**src/rtl/fetch_pkg.sv**
```systemverilog
// Shared types and constants for the instruction-fetch sequencer.
package fetch_pkg;

  // Fetch controller states; the numeric encoding is what appears on fetch_state.
  typedef enum logic [2:0] {
    BOOT   = 3'd0,
    FETCH  = 3'd1,
    WAIT   = 3'd2,
    STALL  = 3'd3,
    HALTED = 3'd4
  } fetch_state_t;

  // Sequential fetch stride (one 32-bit instruction word).
  localparam logic [63:0] PC_INC = 64'd4;

  // Width of the memory wait-state counter; holds IMEM_WAIT values 0..15.
  localparam int WAIT_W = 4;

  // Redirect target selection: register branch when use_reg is set, else PC-relative.
  function automatic logic [63:0] pick_target(input logic use_reg,
                                              input logic [63:0] br_target,
                                              input logic [63:0] reg_target);
    return use_reg ? reg_target : br_target;
  endfunction

endpackage

```
**src/rtl/address_adder.sv**
```systemverilog
// Plain wrapping adder used for PC arithmetic; the sum is taken modulo 2^W.
module address_adder #(
  parameter int W = 64
) (
  input  logic [W-1:0] a,
  input  logic [W-1:0] b,
  output logic [W-1:0] sum
);

  // Carry out is dropped so the address space wraps.
  assign sum = a + b;

endmodule

```
**src/rtl/sat_counter.sv**
```systemverilog
// Saturating up-counter for performance statistics; sticks at all-ones.
module sat_counter #(
  parameter int W = 32
) (
  input  logic         clk,
  input  logic         reset,
  input  logic         clr,
  input  logic         inc,
  output logic [W-1:0] count
);

  localparam logic [W-1:0] ONE = {{(W-1){1'b0}}, 1'b1};

  // Count enabled events; synchronous clear wins over increment, saturation blocks wrap.
  always_ff @(posedge clk or negedge reset) begin
    if (!reset) begin
      count <= '0;
    end else if (clr) begin
      count <= '0;
    end else if (inc && (count != {W{1'b1}})) begin
      count <= count + ONE;
    end
  end

endmodule

```
**src/rtl/fetch_sequencer.sv**
```systemverilog
// Instruction-fetch controller: chooses the next PC, gates IF/ID, issues flushes
// and inserts wait states for a multi-cycle instruction memory.
//
// Handshake: there is no valid/ready pair here. A fetch "completes" in the cycle
// the memory word is usable (FETCH with no wait states, or the last WAIT cycle).
// In that cycle pc_we/if_id_we fire together unless a redirect, halt or stall
// takes priority. Outputs are combinational from state and current inputs; the
// external PC register samples pc_next on the following rising edge.
module fetch_sequencer
  import fetch_pkg::*;
#(
  parameter int IMEM_WAIT = 0,
  parameter int CNT_W     = 32
) (
  input  logic             clk,
  input  logic             reset,
  input  logic [63:0]      pc_cur,
  input  logic             stall_req,
  input  logic             halt_req,
  input  logic             redirect,
  input  logic             redirect_reg,
  input  logic [63:0]      br_target,
  input  logic [63:0]      reg_target,
  output logic [63:0]      pc_next,
  output logic             pc_we,
  output logic             if_id_we,
  output logic             if_id_flush,
  output logic             id_ex_flush,
  output logic [2:0]       fetch_state,
  output logic [CNT_W-1:0] stall_cnt,
  output logic [CNT_W-1:0] redirect_cnt,
  output logic [CNT_W-1:0] instr_cnt
);

  localparam logic              HAS_WAIT  = (IMEM_WAIT != 0);
  localparam logic [WAIT_W-1:0] WAIT_LOAD = WAIT_W'(IMEM_WAIT);
  localparam logic [WAIT_W-1:0] WAIT_ONE  = {{(WAIT_W-1){1'b0}}, 1'b1};

  fetch_state_t      state;
  fetch_state_t      state_nx;
  logic [WAIT_W-1:0] wait_cnt;
  logic [WAIT_W-1:0] wait_nx;
  logic              complete;
  logic              active;
  logic [63:0]       pc_plus4;
  logic              inc_stall;
  logic              inc_redirect;
  logic              inc_instr;

  assign fetch_state = state;

  // Sequential PC goes through the shared address adder so it wraps at 2^64.
  address_adder #(.W(64)) u_pc_inc (
    .a   (pc_cur),
    .b   (PC_INC),
    .sum (pc_plus4)
  );

  // The current fetch word is usable this cycle.
  always_comb begin
    complete = ((state == FETCH) && !HAS_WAIT) ||
               ((state == WAIT) && (wait_cnt == WAIT_ONE));
    active   = (state == FETCH) || (state == WAIT) || (state == STALL);
  end

  // Next-state, PC selection and pipeline-control decision in priority order.
  always_comb begin
    state_nx     = state;
    wait_nx      = wait_cnt;
    pc_next      = pc_cur;
    pc_we        = 1'b0;
    if_id_we     = 1'b0;
    if_id_flush  = 1'b0;
    id_ex_flush  = 1'b0;
    inc_stall    = 1'b0;
    inc_redirect = 1'b0;
    inc_instr    = 1'b0;

    if (state == BOOT) begin
      // The PC register supplies its own reset value; just start fetching.
      state_nx = FETCH;
      wait_nx  = '0;
    end else if (active) begin
      if (redirect) begin
        // Taken branch wins over everything younger, including halt and stall.
        pc_next      = pick_target(redirect_reg, br_target, reg_target);
        pc_we        = 1'b1;
        if_id_flush  = 1'b1;
        id_ex_flush  = 1'b1;
        state_nx     = FETCH;
        wait_nx      = '0;
        inc_redirect = 1'b1;
      end else if (halt_req) begin
        state_nx = HALTED;
        wait_nx  = '0;
      end else if (stall_req && (complete || (state == STALL))) begin
        // PC is held, so the fetched word stays valid for the release cycle.
        state_nx  = STALL;
        wait_nx   = '0;
        inc_stall = 1'b1;
      end else if (complete || (state == STALL)) begin
        pc_next   = pc_plus4;
        pc_we     = 1'b1;
        if_id_we  = 1'b1;
        state_nx  = FETCH;
        wait_nx   = '0;
        inc_instr = 1'b1;
      end else if (state == FETCH) begin
        // Only reachable with wait states configured.
        state_nx = WAIT;
        wait_nx  = WAIT_LOAD;
      end else begin
        wait_nx = wait_cnt - WAIT_ONE;
      end
    end
    // HALTED: defaults hold everything at zero until reset.
  end

  // State and wait-counter registers.
  always_ff @(posedge clk or negedge reset) begin
    if (!reset) begin
      state    <= BOOT;
      wait_cnt <= '0;
    end else begin
      state    <= state_nx;
      wait_cnt <= wait_nx;
    end
  end

  sat_counter #(.W(CNT_W)) u_stall_cnt (
    .clk   (clk),
    .reset (reset),
    .clr   (1'b0),
    .inc   (inc_stall),
    .count (stall_cnt)
  );

  sat_counter #(.W(CNT_W)) u_redirect_cnt (
    .clk   (clk),
    .reset (reset),
    .clr   (1'b0),
    .inc   (inc_redirect),
    .count (redirect_cnt)
  );

  sat_counter #(.W(CNT_W)) u_instr_cnt (
    .clk   (clk),
    .reset (reset),
    .clr   (1'b0),
    .inc   (inc_instr),
    .count (instr_cnt)
  );

endmodule

```
**config.mk**
```make
export PLATFORM = asap7
export DESIGN_NAME = fetch_sequencer
export DESIGN_NICKNAME = d
export VERILOG_FILES = /design/src/rtl/fetch_pkg.sv /design/src/rtl/address_adder.sv /design/src/rtl/sat_counter.sv /design/src/rtl/fetch_sequencer.sv
export SDC_FILE = /design/constraint.sdc
export NUM_CORES = 1
export LEC_CHECK = 0
export BUFFER_PORTS_ARGS = -buffer_cell BUFx4_ASAP7_75t_R
export CAP_MARGIN = 20
export CORE_UTILIZATION = 45
export CORNER = BC
export CTS_CLUSTER_SIZE = 10
export DETAILED_ROUTE_END_ITERATION = 10
export GPL_TIMING_DRIVEN = 0
export PLACE_DENSITY = 0.69
export SETUP_SLACK_MARGIN = 40.0
export SYNTH_ARGS = -nofsm -noshare
export SYNTH_HDL_FRONTEND = slang
export SYNTH_HIERARCHICAL = 1
export SYNTH_MINIMUM_KEEP_SIZE = 0
export SYNTH_SLANG_ARGS = --single-unit
```
**constraint.sdc**
```tcl
# times in ps, capacitances in fF
create_clock -name clk -period 390 [get_ports clk]
set_input_delay 19.5 -clock clk [delete_from_list [all_inputs] [get_ports clk]]
set_output_delay 19.5 -clock clk [all_outputs]
set_load 1 [all_outputs]
```
==> metrics.txt, run 1 <==
First DRT Iteration DRCs=653; required time worst endpoint=371 ps; Layout Cell Area excl Fill=273 µm²; Detailed Route WL=6500 µm; first-pass detailed-route iteration total=4; x dimension of the die=23.7 µm; worst slew pin tran=209 ps; final worst-path setup slack=83.1 ps; number of distinct library cell variants in the gate-level netlist after synthesis=47; via count of the first global-routing pass=18.0k; ratio of cells with drive above 1 in the final layout=46.6%; first-pass GRT wire length=9630 µm; run status=finished clean; floorplan row count=80; number of fill cells=2,747; Cells on Worst Hold Path=4; logic gate share of total power=55.9%; Die H=23.7 µm; pre-CTS worst setup slack=84.0 ps; Cell Int Power=0.707 mW; Total Routing Usage GR=13.4%; peak fanout along the critical path=6; # Max-Cap Violations=0; Flop pwr share=18.5%; netlist area before placement=212 µm²; clock tree from TritonCTS=done; VDD IR max=3.88 mV; utilization after layout=58.3%; Clock Latency Late Sink=46 ps; critical path startpoint category=input pin; final net count=2,676; Clk network pwr share=25.6%; maximum number of pins on one net before global-route repair=104; detailed-route vias per instance=7.50; type of the worst setup path=input pin to primary output; buffers from clock root to sink, at most=2; Placed Area=269 µm²; cell count after synthesis=1,757; GRT overflow=0; CP arrival=287 ps; slew margin rel.=34.8%; worst r2r path cells=10; Seq/Total Area, Yosys=18.4%; effective utilization at floorplan=45.4%; Tmin final=307 ps; Most used DFF post-synth=DFFASRHQNx1_ASAP7_75t_R; P&R area growth vs syn=28.4%; count of endpoints failing hold in the final timing report=0; final worst clock skew=4.06 ps; count of inserted antenna diode cells=0; type of the tightest min-delay check=input pin to flop; drt drc=0; number of buffers added on ports=363; number of buffers created by CTS=9; total net switching power=0.467 mW; setup repair after global routing missed its margin=no; power density cells=4310 nW/µm²; switching power share of the total=39.8%; Die Area=563 µm²; overall via count from detail_route=19.8k; final sum of negative setup slack=0 ps; routed length per placed instance=2.46 µm; final-report setup violation count=0; worst hold slack=6.39 ps; final count of pins violating max slew=0; number of synthesized register bits=103; CTS Root Cell=BUFx8_ASAP7_75t_R; core footprint=468 µm²; async set-reset flop share out of synthesis=100%; count of warnings emitted by yosys=36; leakage component of the power=169 nW; hpwl dp=5370 µm; count of boundary I/O pins=365; CP endpoint kind=primary output; number of sinks driven by the clock tree=103; crit share post-route=78.7%; clk slew on worst S/H paths=17 ps; buffer count from post-CTS setup fixing=0; post-synthesis average cell area=0.121 µm²; maximum level of the CTS H-tree=3; weighted congestion at the end of routability-driven global placement=0.642; number of nets still failing antenna checks after routing=0; top achievable clock speed=3.26 GHz
## power by group through the flow
stage	sequential [mW]	clock, mW	combinational, mW
3_3_place_gp	0.223	0	0.632
5_1_grt	0.217	0.315	0.681
3_5_place_dp	0.223	0	0.633
2_1_floorplan	0.223	0	0.475
6_report	0.217	0.301	0.656
4_1_cts	0.217	0.303	0.635
## Yosys cell counts (2+ instances only)
cell,count,area share [%]
AND2x2_ASAP7_75t_R,275,11
AND3x1_ASAP7_75t_R,85,3.5
AND4x1_ASAP7_75t_R,30,1.4
AND5x1_ASAP7_75t_R,6,0.33
AO21x1_ASAP7_75t_R,243,10
AO221x1_ASAP7_75t_R,51,3.5
AO221x2_ASAP7_75t_R,53,4.0
AO22x1_ASAP7_75t_R,6,0.37
AO31x2_ASAP7_75t_R,12,1.3
AO32x1_ASAP7_75t_R,8,0.44
AOI211x1_ASAP7_75t_R,13,1.1
AOI21x1_ASAP7_75t_R,21,1.2
AOI221x1_ASAP7_75t_R,29,2.8
BUFx2_ASAP7_75t_R,56,1.9
BUFx3_ASAP7_75t_R,8,0.33
BUFx6f_ASAP7_75t_R,20,1.4
DFFASRHQNx1_ASAP7_75t_R,103,18
INVx1_ASAP7_75t_R,136,2.8
MAJx2_ASAP7_75t_R,59,3.6
NAND2x1_ASAP7_75t_R,18,0.74
NOR2x1_ASAP7_75t_R,44,1.8
NOR3x1_ASAP7_75t_R,15,1.1
OA211x2_ASAP7_75t_R,48,2.6
OA21x2_ASAP7_75t_R,37,1.8
OA221x2_ASAP7_75t_R,7,0.77
OA31x2_ASAP7_75t_R,6,0.62
OAI21x1_ASAP7_75t_R,16,0.88
OR2x2_ASAP7_75t_R,58,2.4
OR2x4_ASAP7_75t_R,2,0.11
OR3x1_ASAP7_75t_R,65,2.7
OR3x2_ASAP7_75t_R,2,0.096
OR4x1_ASAP7_75t_R,62,3.0
OR5x1_ASAP7_75t_R,22,1.2
TIEHIx1_ASAP7_75t_R,4,0.082
XNOR2x1_ASAP7_75t_R,2,0.16
XNOR2x2_ASAP7_75t_R,23,1.7
XOR2x2_ASAP7_75t_R,102,7.7
## kinds of logic (layout without fill, tap and decap cells)
family	Yosys count	count (layout)	share of synthesized area, %
other	5	348	0.103
AO/OA/AOI/OAI	553	553	31.6
AND/OR/NAND/NOR	687	687	30.0
adder cells (fa/ha/maj)	60	60	3.74
buffers and inverters	221	603	6.46
XOR/XNOR	128	128	9.69
flip-flops	103	103	18.4
## routing by layer
layer | vias up | track usage, % | share of wire [%] | wire length, µm
M5 | 4 | 4.20 | 5.0 | 327
M1 | 7571 | - | - | -
M4 | 221 | 3.88 | 11 | 705
M7 | - | 0 | 0 | 0
M2 | 10600 | 29.5 | 36 | 2330
M6 | 0 | 0 | 0.015 | 1
M3 | 1384 | 27.6 | 48 | 3140
## cell type report
type / count / area (µm²) / share of cell area, %
sequential: 103 / 39.0 / 14.3
clock buffer: 9 / 1.57 / 0.578
timing repair buffer: 366 / 37.3 / 13.7
multi-input combinational: 1428 / 159 / 58.5
tie: 348 / 15.2 / 5.59
clock inverter: 7 / 1.71 / 0.626
buffer: 84 / 7.70 / 2.82
tap: 160 / 4.67 / 1.71
inverter: 137 / 6.02 / 2.21
## stage by stage
step / power, mW / cells
2_1_floorplan: 0.698 / 2100
3_3_place_gp: 0.855 / 2623
3_5_place_dp: 0.856 / 2623
4_1_cts: 1.16 / 2641
5_1_grt: 1.21 / 2642
6_report: 1.17 / 2642
## timing repair
action,CTS,global route
hold endpoints to repair,2,1
gates resized for setup,0,0
hold buffers,2,1
## flip-flops by register name (all words and copies together) (netlist names)
signal,cells
u_instr_cnt/count,32
u_redirect_cnt/count,32
wait_cnt,4
u_stall_cnt/count,32
fetch_state,3
## worst max-delay path: stages
cell                 delay (ps)
BUFx4_ASAP7_75t_R            20
AO222x2_ASAP7_75t_R          33
AND5x1_ASAP7_75t_R           19
OA211x2_ASAP7_75t_R          27
OA211x2_ASAP7_75t_R          28
OA21x2_ASAP7_75t_R           21
OA211x2_ASAP7_75t_R          26
AO221x1_ASAP7_75t_R          26
XOR2x2_ASAP7_75t_R           26
AO221x2_ASAP7_75t_R          19
BUFx4_ASAP7_75t_R            19
## cells in the final DEF (no fill, tap or decap), drive strengths merged, types with 7 or more instances in the layout
cell / Yosys / routed
BUF: 84 / 459
AND2: 275 / 275
AO21: 244 / 244
TIELO: 1 / 240
INV: 137 / 140
TIEHI: 4 / 108
AO221: 104 / 104
DFFASRHQN: 103 / 103
XOR2: 103 / 103
AND3: 85 / 85
OR3: 67 / 67
OR4: 63 / 63
OR2: 60 / 60
MAJ: 59 / 59
OA211: 48 / 48
NOR2: 44 / 44
OA21: 37 / 37
AND4: 30 / 30
AOI221: 29 / 29
XNOR2: 25 / 25
OR5: 22 / 22
AOI21: 21 / 21
NAND2: 18 / 18
OAI21: 16 / 16
NOR3: 15 / 15
AOI211: 13 / 13
AO31: 12 / 12
AO32: 8 / 8
OA221: 7 / 7
AND5: 7 / 7
## path summary, 6_finish.rpt
path                                       from                       end  slack (ps)
setup / recovery                      pc_cur[2]               pc_next[53]          83
hold / removal                         halt_req            fetch_state[2]           6
setup reg to reg                 fetch_state[2]     u_instr_cnt/count[20]          91
hold reg to reg            u_stall_cnt/count[7]      u_stall_cnt/count[7]          46
max in group asynchronous                 reset  u_redirect_cnt/count[24]         322
min in group asynchronous                 reset      u_instr_cnt/count[3]          14
Power figures use the tool's default switching activity.
==> run 2, diff against run 1 <==
--- a/config.mk
+++ b/config.mk
@@ -12,7 +12,7 @@
 export CTS_CLUSTER_SIZE = 10
 export DETAILED_ROUTE_END_ITERATION = 10
 export GPL_TIMING_DRIVEN = 0
-export PLACE_DENSITY = 0.69
+export PLACE_DENSITY = 0.72
 export SETUP_SLACK_MARGIN = 40.0
 export SYNTH_ARGS = -nofsm -noshare
 export SYNTH_HDL_FRONTEND = slang
==> constraint.sdc (replaced) <==
# times in ps, capacitances in fF
create_clock -name clk -period 260 [get_ports clk]
set_input_delay 13 -clock clk [delete_from_list [all_inputs] [get_ports clk]]
set_output_delay 13 -clock clk [all_outputs]
set_load 1 [all_outputs]
==> metrics.txt, run 2 (same netlist as run 1, synthesis figures left out) <==
run status=finished, violations left; failing checks=negative hold slack, negative setup slack; number of sinks driven by the clock tree=103 (unchanged); type of the worst setup path=flop to flop; worst slew pin tran=287 ps (+78.4 ps); final worst-path setup slack=-18.0 ps (-101 ps); type of the tightest min-delay check=input pin to async pin; VDD IR max=5.78 mV (+49%); final count of pins violating max slew=0 (unchanged); worst r2r path cells=13 (+3); x dimension of the die=23.7 µm (unchanged); First DRT Iteration DRCs=559 (-14%); via count of the first global-routing pass=18.9k (+5.0%); required time worst endpoint=290 ps (-80 ps); peak fanout along the critical path=7 (+1); # Max-Cap Violations=0 (unchanged); crit share post-route=107%; Tmin final=278 ps; Total Routing Usage GR=13.9% (+0.50 points); reg2reg setup slack=-18 ps (-109 ps); effective utilization at floorplan=45.4% (unchanged); floorplan row count=80 (unchanged); maximum level of the CTS H-tree=3 (unchanged); Layout Cell Area excl Fill=292 µm² (+7.3%); setup repair after global routing missed its margin=yes; cell count after placement=2,623 (unchanged); power density cells=6070 nW/µm² (+41%); Clock Latency Late Sink=45 ps (-2 ps); source of the worst register-to-register timing path=fetch_state[2]; clock tree from TritonCTS=done; CP arrival=308 ps (+21 ps); Placed Area=270 µm² (+0.34%); drt drc=0 (unchanged); number of fill cells=2,608 (-5.1%); routed length per placed instance=2.44 µm (-0.92%); first-pass GRT wire length=10,000 µm (+4.2%); overall via count from detail_route=20.7k (+4.7%); slew margin rel.=10.3% (-24 points); top achievable clock speed=3.60 GHz; number of buffers created by CTS=9 (unchanged); total power consumption of the routed design=1.78 mW (+51%); reg2reg end=u_instr_cnt/count[20]; detailed-route vias per instance=7.49 (about the same); weighted congestion at the end of routability-driven global placement=0.628 (-2.3%); CTS Root Cell=BUFx8_ASAP7_75t_R; worst hold slack=-0.0677 ps (-6.46 ps); number of buffers added on ports=363 (unchanged); final sum of negative setup slack=-1115 ps (-1115 ps); critical path startpoint category=flop; maximum number of pins on one net before global-route repair=104 (unchanged); count of non-filler cells in the finished layout=2,769 (+4.8%); final-report setup violation count=93 (+93); commonest non-fill, non-tap cells in the layout=BUFx4_ASAP7_75t_R, AND2x2_ASAP7_75t_R, AO21x1_ASAP7_75t_R, TIELOx1_ASAP7_75t_R, INVx1_ASAP7_75t_R; final worst clock skew=3.17 ps (-0.898 ps); largest registers=u_instr_cnt/count (32), u_redirect_cnt/count (32), u_stall_cnt/count (32); core footprint=468 µm² (unchanged); P&R area growth vs syn=37.8%; hpwl dp=5250 µm (-2.2%); number of nets still failing antenna checks after routing=0 (unchanged); final net count=2,805 (+4.8%); Die H=23.7 µm (unchanged); CP endpoint kind=flop; Die Area=563 µm² (unchanged); first-pass detailed-route iteration total=4 (unchanged); count of inserted antenna diode cells=0 (unchanged); Detailed Route WL=6750 µm (+3.8%); GRT overflow=0 (unchanged); clk slew on worst S/H paths=14 ps (-2 ps); count of boundary I/O pins=365 (unchanged); leakage component of the power=201 nW (+19%); count of endpoints failing hold in the final timing report=1 (+1); ratio of cells with drive above 1 in the final layout=50.3% (+3.7 points); buffers from clock root to sink, at most=2 (unchanged); most common library cell in the layout ignoring fill and taps=BUFx4_ASAP7_75t_R
-- run 2: how the worst max path moves through the flow --
| stage | depth (start not counted) | start | slack, ps | end |
|---|---|---|---|---|
| finish | 13 | fetch_state[2] | -18 | u_instr_cnt/count[20] |
| global route | 10 | fetch_state[2] | -26 | pc_next[20] |
| global placement | 11 | pc_cur[2] | -25 | pc_next[53] |
| floorplan | 8 | u_stall_cnt/count[0] | 18 | u_stall_cnt/count[28] |
| detailed placement | 11 | pc_cur[2] | -27 | pc_next[53] |
| CTS | 11 | pc_cur[2] | -22 | pc_next[53] |
-- run 2: metal layers --
layer / part of all wire (%) / GRT usage [%] / wire, µm / up-vias
M2: 36 / 31.6 / 2420 / 11100
M7: 0 / 0 / 0 / -
M6: 0 / 0 / 0 / 0
M4: 13 / 4.75 / 861 / 261
M3: 47 / 28.0 / 3190 / 1606
M5: 4.1 / 3.36 / 275 / 0
M1: - / - / - / 7827
-- run 2: per-stage QoR --
step                      util, %  setup WS [ps]
after floorplan                 -           17.9
after global placement       57.7          -25.2
after detailed placement     57.7          -26.6
after CTS                    62.0          -21.5
after global routing         62.5          -26.2
final                        62.5          -18.0
-- run 2: power breakdown --
part | total, mW | switching (mW) | internal [mW]
logic | 1.02 | 0.447 | 0.578
registers | 0.326 | 0.00179 | 0.325
clock network | 0.425 | 0.207 | 0.218
-- run 2: repair_timing --
| item | 4_1_cts | 5_1_grt |
|---|---|---|
| setup endpoints to repair | 161 | 158 |
| hold buffers | 3 | 2 |
| setup buffers | 89 | 18 |
| pin swaps | 128 | 50 |
| gates cloned | 17 | 3 |
| resized for setup | 254 | 20 |
| endpoints found under the hold margin | 2 | 6 |
-- run 2: cell type report --
type | count | area (µm²) | area share (%)
well taps | 160 | 4.67 | 1.60
multi-input cells | 1428 | 161 | 55.1
plain buffers | 84 | 9.81 | 3.35
inverters | 137 | 6.20 | 2.12
clock inverters | 2 | 0.175 | 0.0598
flip-flops and latches | 103 | 39.0 | 13.3
tie cells | 348 | 15.2 | 5.20
clock buffers | 12 | 2.11 | 0.723
repair buffers | 495 | 54.1 | 18.5
-- run 2: worst max-delay path, stage by stage, from the launching register on --
cell,delay [ps]
DFFASRHQNx1_ASAP7_75t_R,44
BUFx6f_ASAP7_75t_R,18
BUFx6f_ASAP7_75t_R,12
AND2x4_ASAP7_75t_R,13
AND5x2_ASAP7_75t_R,16
OA211x2_ASAP7_75t_R,26
BUFx3_ASAP7_75t_R,15
BUFx6f_ASAP7_75t_R,14
BUFx12f_ASAP7_75t_R,15
INVx6_ASAP7_75t_R,7
AO31x2_ASAP7_75t_R,29
BUFx6f_ASAP7_75t_R,19
OA21x2_ASAP7_75t_R,16
OA21x2_ASAP7_75t_R,15
